**src/rtl/mux4_rr_arbiter_if.sv**
```systemverilog
// Bus between the four producers and the round-robin 4:1 mux arbiter.
// The producer side drives requests and data; the arbiter drives grant, select and the output stage.
interface mux4_rr_arbiter_if #(
    parameter int WIDTH = 8
);
    logic [3:0]       req;
    logic [WIDTH-1:0] i0;
    logic [WIDTH-1:0] i1;
    logic [WIDTH-1:0] i2;
    logic [WIDTH-1:0] i3;
    logic [3:0]       gnt;
    logic             s1;
    logic             s0;
    logic [WIDTH-1:0] y;
    logic             valid;
    logic             busy;

    modport master (
        output req, i0, i1, i2, i3,
        input  gnt, s1, s0, y, valid, busy
    );

    modport slave (
        input  req, i0, i1, i2, i3,
        output gnt, s1, s0, y, valid, busy
    );
endinterface

```
**src/rtl/mux4_rr_arbiter.sv**
```systemverilog
// Round-robin arbiter owning a registered 4:1 mux output stage.
// Define MUX_ARB_TIMEOUT_EN to force rotation after MAX_HOLD consecutive grant cycles.
module mux4_rr_arbiter #(
    parameter int WIDTH    = 8,
    parameter int MAX_HOLD = 4
) (
    input logic              clk,
    input logic              rst,
    mux4_rr_arbiter_if.slave bus
);
    typedef enum logic {IDLE, GRANT} state_t;

    if (MAX_HOLD < 1 || MAX_HOLD > 255) begin : g_bad_max_hold
        $error("MAX_HOLD must be in 1..255");
    end

    state_t           state_q, state_d;
    logic [3:0]       gnt_q, gnt_d;
    logic [1:0]       sel_q, sel_d;
    logic [1:0]       last_q, last_d;
    logic [WIDTH-1:0] y_q, y_mux;
    logic             valid_q;
    logic [3:0]       others;
`ifdef MUX_ARB_TIMEOUT_EN
    logic [7:0]       hold_q, hold_d;
`endif

    // First set bit of r searching base+1 .. base+4 (mod 4).
    function automatic logic [1:0] rr_pick(input logic [3:0] r, input logic [1:0] base);
        logic [1:0] pick;
        logic [1:0] idx;
        logic       found;
        pick  = base;
        found = 1'b0;
        for (int j = 1; j <= 4; j++) begin
            idx = base + 2'(j);
            if (!found && r[idx]) begin
                pick  = idx;
                found = 1'b1;
            end
        end
        return pick;
    endfunction

    // In GRANT gnt_q is onehot(sel_q), so this masks off the current holder.
    assign others = bus.req & ~gnt_q;

    always_comb begin
        state_d = state_q;
        gnt_d   = gnt_q;
        sel_d   = sel_q;
        last_d  = last_q;
`ifdef MUX_ARB_TIMEOUT_EN
        hold_d  = hold_q;
`endif
        case (state_q)
            IDLE: begin
                gnt_d = 4'b0000;
                if (|bus.req) begin
                    state_d = GRANT;
                    sel_d   = rr_pick(bus.req, last_q);
                    last_d  = sel_d;
                    gnt_d   = 4'b0001 << sel_d;
`ifdef MUX_ARB_TIMEOUT_EN
                    hold_d  = '0;
`endif
                end
            end
            GRANT: begin
                if (!bus.req[sel_q]) begin
                    if (|others) begin
                        sel_d  = rr_pick(others, sel_q);
                        last_d = sel_d;
                        gnt_d  = 4'b0001 << sel_d;
`ifdef MUX_ARB_TIMEOUT_EN
                        hold_d = '0;
`endif
                    end else begin
                        state_d = IDLE;
                        gnt_d   = 4'b0000;
                    end
                end
`ifdef MUX_ARB_TIMEOUT_EN
                else if (hold_q == 8'(MAX_HOLD - 1)) begin
                    hold_d = '0;
                    if (|others) begin
                        sel_d  = rr_pick(others, sel_q);
                        last_d = sel_d;
                        gnt_d  = 4'b0001 << sel_d;
                    end
                end else if (hold_q != 8'hFF) begin
                    hold_d = hold_q + 8'd1;
                end
`endif
            end
            default: begin
                state_d = IDLE;
                gnt_d   = 4'b0000;
            end
        endcase
    end

    always_comb begin
        case (sel_q)
            2'd0:    y_mux = bus.i0;
            2'd1:    y_mux = bus.i1;
            2'd2:    y_mux = bus.i2;
            default: y_mux = bus.i3;
        endcase
    end

    always_ff @(posedge clk) begin
        if (rst) begin
            state_q <= IDLE;
            gnt_q   <= 4'b0000;
            sel_q   <= 2'd0;
            last_q  <= 2'd3;
            y_q     <= '0;
            valid_q <= 1'b0;
`ifdef MUX_ARB_TIMEOUT_EN
            hold_q  <= '0;
`endif
        end else begin
            state_q <= state_d;
            gnt_q   <= gnt_d;
            sel_q   <= sel_d;
            last_q  <= last_d;
            // y holds its last value once the grant drops.
            y_q     <= (state_q == GRANT) ? y_mux : y_q;
            valid_q <= (state_q == GRANT);
`ifdef MUX_ARB_TIMEOUT_EN
            hold_q  <= hold_d;
`endif
        end
    end

    assign bus.gnt   = gnt_q;
    assign bus.s1    = sel_q[1];
    assign bus.s0    = sel_q[0];
    assign bus.y     = y_q;
    assign bus.valid = valid_q;
    assign bus.busy  = (state_q == GRANT);
endmodule

```
**src/flat_wrapper.sv**
```systemverilog
// flat-port wrapper written by rule: the top's interface ports become plain ports
module mux4_rr_arbiter_flat 
#(
    parameter int WIDTH    = 8,
    parameter int MAX_HOLD = 4
)
  (clk, rst, bus_req, bus_i0, bus_i1, bus_i2, bus_i3, bus_gnt, bus_s1, bus_s0, bus_y, bus_valid, bus_busy);
  mux4_rr_arbiter_if #(.WIDTH(WIDTH)) bus_i ();
  input logic clk;
  input logic rst;
  input wire logic [$bits(bus_i.req)-1:0] bus_req;
  input wire logic [$bits(bus_i.i0)-1:0] bus_i0;
  input wire logic [$bits(bus_i.i1)-1:0] bus_i1;
  input wire logic [$bits(bus_i.i2)-1:0] bus_i2;
  input wire logic [$bits(bus_i.i3)-1:0] bus_i3;
  output wire logic [$bits(bus_i.gnt)-1:0] bus_gnt;
  output wire logic [$bits(bus_i.s1)-1:0] bus_s1;
  output wire logic [$bits(bus_i.s0)-1:0] bus_s0;
  output wire logic [$bits(bus_i.y)-1:0] bus_y;
  output wire logic [$bits(bus_i.valid)-1:0] bus_valid;
  output wire logic [$bits(bus_i.busy)-1:0] bus_busy;
  assign bus_i.req = bus_req;
  assign bus_i.i0 = bus_i0;
  assign bus_i.i1 = bus_i1;
  assign bus_i.i2 = bus_i2;
  assign bus_i.i3 = bus_i3;
  assign bus_gnt = bus_i.gnt;
  assign bus_s1 = bus_i.s1;
  assign bus_s0 = bus_i.s0;
  assign bus_y = bus_i.y;
  assign bus_valid = bus_i.valid;
  assign bus_busy = bus_i.busy;
  mux4_rr_arbiter #(.WIDTH(WIDTH), .MAX_HOLD(MAX_HOLD)) u_core (.clk(clk), .rst(rst), .bus(bus_i));
endmodule
```
**config.mk**
```make
export PLATFORM = ihp-sg13g2
export DESIGN_NAME = mux4_rr_arbiter_flat
export DESIGN_NICKNAME = d
export VERILOG_FILES = /design/src/rtl/mux4_rr_arbiter_if.sv /design/src/rtl/mux4_rr_arbiter.sv /design/src/flat_wrapper.sv
export SDC_FILE = /design/constraint.sdc
export NUM_CORES = 1
export LEC_CHECK = 0
export BUFFER_PORTS_ARGS = -buffer_cell sg13g2_buf_2
export CAP_MARGIN = 10
export CORE_MARGIN = 20
export CORE_UTILIZATION = 40
export DETAILED_ROUTE_END_ITERATION = 16
export GPL_TIMING_DRIVEN = 0
export PLACE_DENSITY = 0.71
export SLEW_MARGIN = 0
export SYNTH_ARGS = -nofsm -noshare
export SYNTH_HDL_FRONTEND = slang
export SYNTH_SLANG_ARGS = --single-unit
```
**constraint.sdc**
```tcl
create_clock -name clk -period 1.59 [get_ports clk]
set_clock_uncertainty 0.1 [all_clocks]
set_input_delay 0.159 -clock clk [delete_from_list [all_inputs] [get_ports clk]]
set_output_delay 0.159 -clock clk [all_outputs]
set_load 0.01 [all_outputs]
```
### After elaboration in Yosys (flattened, before gate mapping)

Cells that the tools add are included.

| cells by class | value |
|---|---|
| add/subtract/negate cells | 6 |
| magnitude comparators | 8 |
| equal/unequal tests | 5 |
| shift operators | 2 |
| muxes and demuxes | 65 |
| bitwise logic cells | 3 |
| reductions and logical operators | 16 |

Operators by type and width:

| operator | count |
|---|---|
| two-way mux 1 bit | 33 |
| two-way mux 2 bit | 16 |
| less-than comparator 2 x 3 -> 1 bit, second input constant | 8 |
| case mux 8 bit (3 select lines) | 1 |
| binary-select mux 1 bit (select 2 bit) | 9 |
| two-way mux 4 bit | 3 |
| adder 2 bit, second input constant | 4 |
| case mux 4 bit (2 select lines) | 1 |
| OR reduction 4 bit | 2 |
| << shifter 1 x 2 -> 4 bit, first input constant | 2 |
| logical AND 1 bit | 6 |
| zero test 1 bit | 6 |
| adder 2 x 1 -> 2 bit, second input constant | 2 |
| bitwise AND 4 bit | 1 |
| != test 2 bit, second input constant | 2 |
| inverter 4 bit | 1 |
| case mux 2 bit (2 select lines) | 1 |
| AND reduction 3 bit | 1 |
| equality test 2 x 1 -> 1 bit, second input constant | 1 |
| equality test 2 bit, second input constant | 1 |
| zero test 2 bit | 1 |
| != test 2 x 1 -> 1 bit, second input constant | 1 |
| case mux 1 bit (2 select lines) | 1 |
| inverter 1 bit | 1 |

| word-level totals | value |
|---|---|
| register bits | 18 |
| output and inout bits | 16 |
| logic and storage cells | 111 |

### Logic depth before layout (Yosys ltp)

Gate-level depths: netlist (run 1).

| depth | value |
|---|---|
| depth in word-level cells | 30 |
| depth in mapped cells | 7 |
| depth with buffers taken out | 6 |

### Least setup slack after synthesis (run 1)

OpenSTA, ideal clock, no wires.

| timing path | value |
|---|---|
| path kind | register to register |
| start | reg u_core.sel_q[0] |
| end | reg u_core.last_q[0] |
| library setup time | 0.120 ns |
| arrival time | 0.900 ns |
| required time | 1.370 ns |
| slack | 0.469 ns |
| cell stages (with the launch flop) | 8 |
| path buffers | 1 |
| cell sequence | dfrbpq_1 mux4_1 and2_1 buf_4 inv_1 nand2b_2 a21oi_1 nand2_1 |

| between the ends | value |
|---|---|
| longest elaborated chain between the ends | 28 |
| elaborated cells between the ends (all ways) | 43 |
| classes of those cells | 3 x add/sub; 1 x eq/ne; 32 x mux; 7 x reduce/logical |

RTL lines:

| element | line | source |
|---|---|---|
| start, declared | mux4_rr_arbiter.sv:19 | `logic [1:0] sel_q, sel_d;` |
| start signal, assigned | mux4_rr_arbiter.sv:126 | `sel_q <= sel_d;` |
| adder 2 x 1 -> 2 bit | mux4_rr_arbiter.sv:36 | `idx = base + 2'(j);` |
| binary-select mux 1 bit (select 2 bit) | mux4_rr_arbiter.sv:37 | `if (!found && r[idx]) begin` |
| two-way mux 1 bit (not written as such) | mux4_rr_arbiter.sv:37 |  |
| two-way mux 1 bit | mux4_rr_arbiter.sv:37 |  |
| two-way mux 1 bit | mux4_rr_arbiter.sv:71 | `if (\|others) begin` |
| two-way mux 1 bit | mux4_rr_arbiter.sv:70 | `if (!bus.req[sel_q]) begin` |
| two-way mux 1 bit | mux4_rr_arbiter.sv:56 | `case (state_q)` |
| zero test 1 bit | mux4_rr_arbiter.sv:37 |  |
| [12 not listed] | - |  |
| logical AND 1 bit | mux4_rr_arbiter.sv:37 |  |
| two-way mux 2 bit | mux4_rr_arbiter.sv:37 |  |
| two-way mux 2 bit | mux4_rr_arbiter.sv:71 |  |
| two-way mux 2 bit | mux4_rr_arbiter.sv:70 |  |
| two-way mux 2 bit | mux4_rr_arbiter.sv:56 |  |
| two-way mux 2 bit | mux4_rr_arbiter.sv:71 |  |
| two-way mux 2 bit | mux4_rr_arbiter.sv:70 |  |
| case mux 2 bit (2 select lines) | mux4_rr_arbiter.sv:56 |  |
| end signal, assigned | mux4_rr_arbiter.sv:127 | `last_q <= last_d;` |
| end, declared | mux4_rr_arbiter.sv:20 | `logic [1:0] last_q, last_d;` |

Parallel ways exist; a longest one is shown, timed or not. The select of a mux whose other input is x is not followed.
A chain may end at the register's enable or synchronous reset.

### Worst setup path after layout (run 1)

| timing path | value |
|---|---|
| start | reg u_core.sel_q[0] |
| end | reg u_core.y_q[4] (netlist: u_core.bus.y[4]) |

| between the ends | value |
|---|---|
| longest elaborated chain between the ends | 2 |
| elaborated cells between the ends (all ways) | 4 |
| classes of those cells | 2 x eq/ne; 1 x mux; 1 x reduce/logical |

RTL lines:

| element | line | source |
|---|---|---|
| equality test 2 bit, or another cell as far along | mux4_rr_arbiter.sv:104 | `case (sel_q)` |
| case mux 8 bit (3 select lines) * | mux4_rr_arbiter.sv:104 |  |
| end signal, assigned | mux4_rr_arbiter.sv:129 | `y_q <= (state_q == GRANT) ? y_mux : y_q;` |
| end, declared | mux4_rr_arbiter.sv:21 | `logic [WIDTH-1:0] y_q, y_mux;` |

Every way passes the cells marked *; elsewhere a longest branch is shown, timed or not.

==> results of run 1 <==
[report_power, final]
part           internal [mW]  switching, mW
registers              0.703         0.0343
logic                  0.264          0.229
clock network          0.119          0.102
[synth_stat cells (3+ instances only)]
cell type	n	area (µm²)
nor2_1	11	79.8
inv_1	7	38.1
buf_1	4	29.0
nand2b_2	3	43.5
a21oi_1	22	200
nand3_1	4	36.3
a22oi_1	4	43.4
mux4_1	9	343
nand2b_1	5	45.4
o21ai_1	4	36.3
nand2_1	7	50.8
and2_1	4	36.3
nor2b_1	12	109
dfrbpq_1	18	882
a21o_1	3	38.1
[flip-flops by register name, indices dropped and copies added (netlist names)]
register / flops
u_core.bus.busy: 1
u_core.bus.gnt: 4
u_core.bus.valid: 1
u_core.bus.y: 8
u_core.last_q: 2
u_core.sel_q: 2
[cell families (layout without fill, tap and decap cells)]
family | Yosys count | after routing
other cells | 1 | 18
compound gates | 36 | 36
flops | 18 | 18
mux | 10 | 10
buf+inv | 14 | 80
simple gates | 57 | 57
[how the worst min path moves through the flow]
stage	cells after the start	startpoint	to	slack, ps
floorplan	1	rst	u_core.bus.gnt[1]	110
global placement	2	u_core.bus.gnt[3]	u_core.bus.gnt[3]	230
detailed placement	2	u_core.bus.gnt[3]	u_core.bus.gnt[3]	240
CTS	2	rst	u_core.bus.gnt[1]	50
global route	2	rst	u_core.bus.gnt[1]	50
finish	2	rst	u_core.bus.gnt[3]	50
[routing by layer]
metal	global-route usage, %	part of all wire, %	up-vias
Metal3	9.33	45	14
Metal5	0	0	-
Metal2	14.7	53	534
Metal4	0	1.6	0
Metal1	-	-	655
[worst max-delay path: stages, from the launching register on]
cell and delay (ps):
dfrbpq_1 240, buf_4 130, buf_1 270, mux4_1 310, a21oi_1 90, nor2_1 40
[layout make-up]
type | instances | area [µm²] | share of cell area, %
Multi-Input combinational cell | 103 | 1250 | 42.0
Sequential cell | 18 | 882 | 29.7
Timing Repair Buffer | 59 | 524 | 17.6
Tie cell | 18 | 131 | 4.39
Clock buffer | 5 | 72.6 | 2.44
Buffer | 7 | 67.1 | 2.26
Inverter | 7 | 38.1 | 1.28
Clock inverter | 2 | 10.9 | 0.366
==> metrics, run 1 <==
commonest non-fill, non-tap cell in the layout buf_2; fin util 55.7%; Final Setup Violations 0; max capacitance violation total 0; num rows 19; die width 115 µm; Num CTS Buffers 5; first-pass detailed-route iteration total 4; dpl cell area 2890 µm²; postcts setup bufs 0; Max H-tree Level 2; DR DRC count 0; total power approximately 1.5 mW; port bufs 53; worst skew pair latency between 150 and 200 ps; f_max 762 MHz; final instance area 2970 µm²; Starting Density 42.0%; clock sink total 18; GPL Wtd Cong just over 0.6; R2R Path Start u_core.sel_q[0]; Compound-Gate Fraction of Synth Area 16.1%; RSZ-0062 raised after global routing false; Die Y 115 µm; XOR/XNOR Fraction of Synth Area 0%; vias per std cell 5.49; Max Buffers Root-to-Sink 2; peak supply drop approximately 0.0025 V; Routed Antenna Nets 0; final WL 5260 µm; register area share after synthesis 39.3%; Leak Pwr 161 nW; first-pass GRT wire length 8240 µm; post-layout min period 1310 ps; nets@finish 257; simple-gate share of the synthesized area approximately a quarter; Critical Path RT about 1600 ps; n_taps 0; Hold WS 54.5 ps; Cells after Synth 136; placed insts 212; largest family of logic cells by synthesized area simple AND/OR/NAND/NOR gates; routed wl Metal4 86 µm; drt wl/cell 24.0 µm; TritonCTS clock tree built; core area ~5300 µm²; Min-Delay Path Class in -> reg; DP HPWL 4470 µm; WL Metal2 between 2000 and 3000 µm; Worst Setup EP u_core.bus.y[4]; Total GRT Usage around 6%; root buf cell buf_4; Pins Over Slew Limit 0; I/O pin cnt 54; ys flop type dfrbpq_1; Crit Path Class reg -> reg; CP startpoint u_core.sel_q[0]; Post-Layout Cell Count between 200 and 250; YS warnings 1; Layout area overhead 32.6%; largest net degree at the start of global routing 9; grt ovf 0; worst-path fanout max 8; initial antenna violation count 0; PD cells 488 nW/µm²; post-layout worst setup margin approximately 280 ps; Startpoint Class flop; Fillers 320; worst r2r dst u_core.bus.y[4]; Tcrit/Tclk final slightly above 80%; final hold vios 0; worst-margin pin slew 316 ps; worst r2r path cells 5; Worst R2R Setup Slack 280 ps; setup TNS 0 ps; cts repair resizes 0; initial DRC count 86; layout cell share with drive strength beyond 1 31.1%; count of cell types in the netlist 30; die area 13,200 µm²; via count 1,203; flop and latch count out of synthesis 18; mux contribution to synthesized area between 10% and 20%; Slew headroom 87.4%; Setup WS pre-CTS 285 ps; antenna fix cells 0; vias in the first global route 1,322; commonest non-fill, non-tap cells in the layout buf_2, a21oi_1, dfrbpq_1, tiehi, nor2b_1; CP endpoint kind flop; Metal3 wire len about 2400 µm; pins over their fanout limit 0; status completed; Clock Pin Slew Worst Setup and Hold Paths 40 ps; crit path DAT 1280 ps; mapped cell area 2240 µm²; hold_buf cts 0; Mean Syn Cell Area 16.5 µm²
Power figures use the tool's default switching activity.
==> run 2: changes to the inputs <==
PLACE_DENSITY = 0.73   (was 0.71)
clock period = 1.19 ns   (was 1.59 ns; I/O delays follow)
==> metrics, run 2 (synthesis gave the netlist of run 1 again) <==
status completed; commonest non-fill, non-tap cells in the layout buf_2, a21oi_1, tiehi; fin util 57.8% (+2.1 points); Setup WS pre-CTS -129 ps (-414 ps); GPL Wtd Cong 0.616 (+1.4%); Final Setup Violations 0 (unchanged); Die Y 115 µm (unchanged); first-pass GRT wire length 8180 µm (-0.69%); clock sink total 18 (unchanged); vias in the first global route 1,278 (-3.3%); R2R Path Start u_core.bus.gnt[3]; Slew headroom 92.4% (+5.0 points); final WL 5430 µm (+3.2%); switch share 25.6% (+0.35 points); Post-Layout Cell Count 226 (+3.2%); n_taps 0 (unchanged); initial DRC count 71 (-17%); Startpoint Class flop; Layout area overhead 37.7%; Worst Setup EP u_core.sel_q[0]; via count 1,235 (+2.7%); worst skew pair latency 190 ps (about the same); CP startpoint u_core.bus.gnt[3]; root buf cell buf_4; Critical Path RT 1150 ps (-410 ps); Clock Power Share 14.9% (-0.4 points); pins over their fanout limit 0 (unchanged); initial antenna violation count 0 (unchanged); CP endpoint kind flop; combinational power share 35.6% (+1.6 points); port bufs 53 (unchanged); switching power 0.512 mW (+40%); worst r2r path cells 6 (+1); first-pass detailed-route iteration total 4 (unchanged); PD cells 649 nW/µm² (+33%); crit path DAT 1120 ps (-160 ps); max capacitance violation total 0 (unchanged); Fillers 311 (-2.8%); worst-margin pin slew 191 ps (-125 ps); RSZ-0062 raised after global routing true; grt ovf 0 (unchanged); Routed Antenna Nets 0 (unchanged); sequential cell area 887 µm² (+0.62%); DP HPWL 4380 µm (-1.9%); nets@finish 264 (+2.7%); TritonCTS clock tree built; Pins Over Slew Limit 0 (unchanged); commonest non-fill, non-tap cell in the layout buf_2; I/O pin cnt 54 (unchanged); Min-Delay Path Class in -> reg; largest net degree at the start of global routing 9 (unchanged); Max H-tree Level 2 (unchanged); area of the multi-input gates 1270 µm² (+2.0%); post-layout min period 1160 ps (-149 ps); final hold vios 0 (unchanged); Max Buffers Root-to-Sink 2 (unchanged); peak supply drop 0.00937 V (+270%); f_max 860 MHz (+13%); sequential share of power 49.5% (-1.2 points); placed insts 212 (unchanged); die width 115 µm (unchanged); number of flip-flops in the largest register 8 (unchanged); antenna fix cells 0 (unchanged); drt wl/cell 24.0 µm (about the same); worst r2r dst u_core.sel_q[0]; die area 13,200 µm² (unchanged); Num CTS Buffers 5 (unchanged); vias per std cell 5.46 (-0.52%); DR DRC count 0 (unchanged); post-layout worst setup margin 27.3 ps (-251 ps); num rows 19 (unchanged); worst-path fanout max 4 (-4); core area 5340 µm² (unchanged); Worst R2R Setup Slack 30 ps (-250 ps); Clock Pin Slew Worst Setup and Hold Paths 40 ps (about the same); layout cell share with drive strength beyond 1 35.4% (+4.3 points); internal power 1.49 mW (+37%); Total GRT Usage 5.88% (+0.032 points); Starting Density 42.0% (unchanged); Leak Pwr 157 nW (-2.5%); Crit Path Class reg -> reg; Tcrit/Tclk final 97.7% (+15 points); hold_buf cts 0 (unchanged)
[run 2: cell types whose count changed in the layout (fill, tap and decap cells not counted), sizes merged]
cell,before,now
buf,71,78
[run 2: worst min-delay path by stage]
stage,depth (start not counted),slack [ps],to,start
detailed placement,2,210,u_core.bus.gnt[3],rst
global placement,2,210,u_core.bus.gnt[1],rst
floorplan,1,70,u_core.bus.gnt[1],rst
finish,2,20,u_core.bus.gnt[3],rst
CTS,2,10,u_core.bus.gnt[3],rst
global route,2,20,u_core.bus.gnt[3],rst
[run 2: power groups by stage]
| stage | clock network, mW | registers [mW] | logic, mW |
|---|---|---|---|
| global route | 0.336 | 1.00 | 0.770 |
| floorplan | 0 | 1.00 | 0.437 |
| finish | 0.300 | 0.992 | 0.713 |
| detailed placement | 0 | 0.994 | 0.660 |
| CTS | 0.312 | 0.987 | 0.673 |
| global placement | 0 | 1.00 | 0.628 |
[run 2: timing repair]
action | 4_1_cts | 5_1_grt
gates resized for setup | 4 | 12
setup buffers | 3 | 4
gates cloned | 0 | 0
pin swaps | 3 | 6
setup endpoints to repair | 13 | 10
[run 2: per-stage QoR]
step	hold slack, ps	setup TNS [ps]	total power, mW	area [µm²]
3_3_place_gp	207	-130	1.63	2850
3_5_place_dp	210	-830	1.65	2890
4_1_cts	11.5	0	1.97	3000
2_1_floorplan	74.8	0	1.44	2370
5_1_grt	18.7	-133	2.11	3090
6_report	21.0	0	2.00	3090
[run 2: metal layers]
| metal | GRT usage, % | part of all wire (%) | vias to the layer above | routed length (µm) |
|---|---|---|---|---|
| Metal3 | 10.1 | 50 | 22 | 2700 |
| Metal2 | 13.9 | 48 | 544 | 2600 |
| Metal4 | 0 | 2.4 | 0 | 131 |
| Metal5 | 0 | 0 | - | 0 |
| Metal1 | - | - | 669 | - |
[run 2: final cells by class]
type | instances | share of cell area, %
Clock inverter | 2 | 0.353
Clock buffer | 5 | 2.35
Tie cell | 18 | 4.23
Timing Repair Buffer | 66 | 19.7
Buffer | 7 | 2.17
Multi-Input combinational cell | 103 | 41.2
Sequential cell | 18 | 28.7
Inverter | 7 | 1.23
[run 2: critical path, cell delays in order, from the launching register on]
cell and delay (ps):
dfrbpq_1 220, nand2b_1 100, nand4_1 200, a21oi_2 140
nand2b_2 140, nand2_1 60, a21oi_1 80
==> run 3: changes to the inputs <==
CELL_PAD_IN_SITES_DETAIL_PLACEMENT = 0   (was not set)
CELL_PAD_IN_SITES_GLOBAL_PLACEMENT = 1   (was not set)
CORE_UTILIZATION = 35   (was 40)
PLACE_DENSITY = 0.82   (was 0.73)
==> metrics, run 3 (synthesis gave the netlist of run 1 again) <==
RSZ-0062 raised after global routing true; number of flip-flops in the largest register 8 (unchanged); hold_buf cts 0 (unchanged); Fillers 381 (+23%); post-layout min period 1140 ps (-19.0 ps); drt wl/cell 24.1 µm (+0.26%); switch share 25.3% (-0.20 points); dpl cell area 2890 µm² (unchanged); grt ovf 0 (unchanged); Clock Pin Slew Worst Setup and Hold Paths 40 ps (about the same); PD cells 650 nW/µm² (about the same); crit path cell chain nand2b_2, nand4_1, buf_4, a21oi_2, nand2b_2, nand2_1, a21oi_1; Startpoint Class flop; Hold WS 15.0 ps (-5.99 ps); Clock Power Share 14.9% (about the same); DR DRC count 0 (unchanged); R2R Path Start u_core.bus.gnt[2]; pins over their fanout limit 0 (unchanged); Tcrit/Tclk final 96.1% (-1.6 points); via count 1,205 (-2.4%); worst-margin pin slew 162 ps (-29.5 ps); status completed; initial DRC count 43 (-39%); commonest non-fill, non-tap cell in the layout buf_2; final instance area 3060 µm² (-0.82%); post-layout worst setup margin 46.3 ps (+19.0 ps); clock sink total 18 (unchanged); Max H-tree Level 2 (unchanged); f_max 874 MHz (+1.7%); core area 6020 µm² (+13%); layout cell share with drive strength beyond 1 34.8% (-0.58 points); Crit Path Class reg -> reg; Num CTS Buffers 5 (unchanged); crit path DAT 1100 ps (-20 ps); vias in the first global route 1,311 (+2.6%); total power 1.99 mW (-0.74%); I/O pin cnt 54 (unchanged); DP HPWL 4410 µm (+0.50%); combinational power share 35.3% (-0.3 points); cell mode on critical path nand2b_2; TritonCTS clock tree built; Total GRT Usage 5.36% (-0.53 points); Worst path slowest cell dfrbpq_1; final WL 5400 µm (-0.63%); fin util 50.8% (-6.9 points); worst r2r dst u_core.sel_q[0]; worst-path fanout max 4 (unchanged); sequential cell area 885 µm² (-0.20%); Setup WS pre-CTS -135 ps (-6.15 ps); worst r2r path cells 7 (+1); Critical Path RT 1150 ps (about the same); Min-Delay Path Class in -> reg; Worst R2R Setup Slack 50 ps (+20 ps); CP endpoint kind flop; die width 120 µm (+4.5%); Routed Antenna Nets 0 (unchanged); internal power 1.49 mW (-0.47%); Pins Over Slew Limit 0 (unchanged); CP startpoint u_core.bus.gnt[2]; worst skew pair latency 190 ps (about the same); Slew headroom 93.5% (+1.2 points); initial antenna violation count 0 (unchanged); Starting Density 37.2% (-4.7 points); switching power 0.504 mW (-1.5%); max capacitance violation total 0 (unchanged); Die Y 120 µm (+4.5%); Max Buffers Root-to-Sink 2 (unchanged); largest net degree at the start of global routing 9 (unchanged); nets@finish 262 (-0.76%); final hold vios 0 (unchanged); antenna fix cells 0 (unchanged); root buf cell buf_4; Crit path largest cell delay 210 ps (about the same); Leak Pwr 197 nW (+26%); GPL Wtd Cong 0.604 (-1.9%); area of the multi-input gates 1260 µm² (-0.71%); first-pass GRT wire length 8280 µm (+1.2%); Worst Setup EP u_core.sel_q[0]; die area 14,400 µm² (+9.2%); vias per std cell 5.38 (-1.6%); first-pass detailed-route iteration total 4 (unchanged); commonest non-fill, non-tap cells in the layout buf_2, a21oi_1, tiehi; Final Setup Violations 0 (unchanged); peak supply drop 0.00441 V (-53%); n_taps 0 (unchanged); port bufs 53 (unchanged); Layout area overhead 36.6%; min-delay src rst; sequential share of power 49.8% (+0.3 points); num rows 20 (+1)
[run 3: changes by cell type in the layout (fill, tap and decap cells not counted), sizes merged]
cell	change
buf	-2
[run 3: worst min-delay path by stage]
stage,to,slack [ps],cells after the start
floorplan,u_core.bus.gnt[1],70,1
global placement,u_core.bus.gnt[1],210,2
detailed placement,u_core.bus.gnt[1],210,2
CTS,u_core.bus.gnt[1],9,2
global route,u_core.bus.gnt[3],10,2
finish,u_core.bus.gnt[1],10,2
[run 3: worst max-delay path: cells and delay by family (launching register included)]
kind / cells / cell delay [ps]
simple gates: 4 / 440
compound gates: 2 / 160
buf+inv: 1 / 120
flops: 1 / 210
[run 3: final cells by class]
| cell class | count | share of cell area, % |
|---|---|---|
| sequential | 18 | 28.9 |
| tie | 18 | 4.27 |
| buffer | 6 | 1.72 |
| clock buffer | 5 | 2.37 |
| timing repair buffer | 65 | 19.8 |
| inverter | 7 | 1.24 |
| multi-input combinational | 103 | 41.3 |
| clock inverter | 2 | 0.355 |
[run 3: power groups by stage]
stage	Combinational [mW]	Clock (mW)	Sequential [mW]
2_1_floorplan	0.437	0	1.00
3_3_place_gp	0.636	0	1.00
3_5_place_dp	0.659	0	0.995
4_1_cts	0.669	0.311	0.987
5_1_grt	0.763	0.334	0.998
6_report	0.702	0.297	0.991
[run 3: stage by stage]
stage	setup TNS, ps	std cells
after detailed placement	-956	212
after floorplan	0	153
final	0	224
after CTS	0	220
after global placement	-152	206
after global routing	-52.2	224
[run 3: timing repair]
item                                    CTS  global route
setup buffers                             1             5
endpoints found under the setup margin   13             9
resized for setup                         5             9
pin swaps                                 4             8
[run 3: layer usage]
layer	wire (µm)	share of wire (%)	vias up	track usage, %
Metal3	2690	50	12	9.30
Metal5	0	0	-	0
Metal1	-	-	667	-
Metal4	46	0.85	0	0
Metal2	2660	49	526	12.5
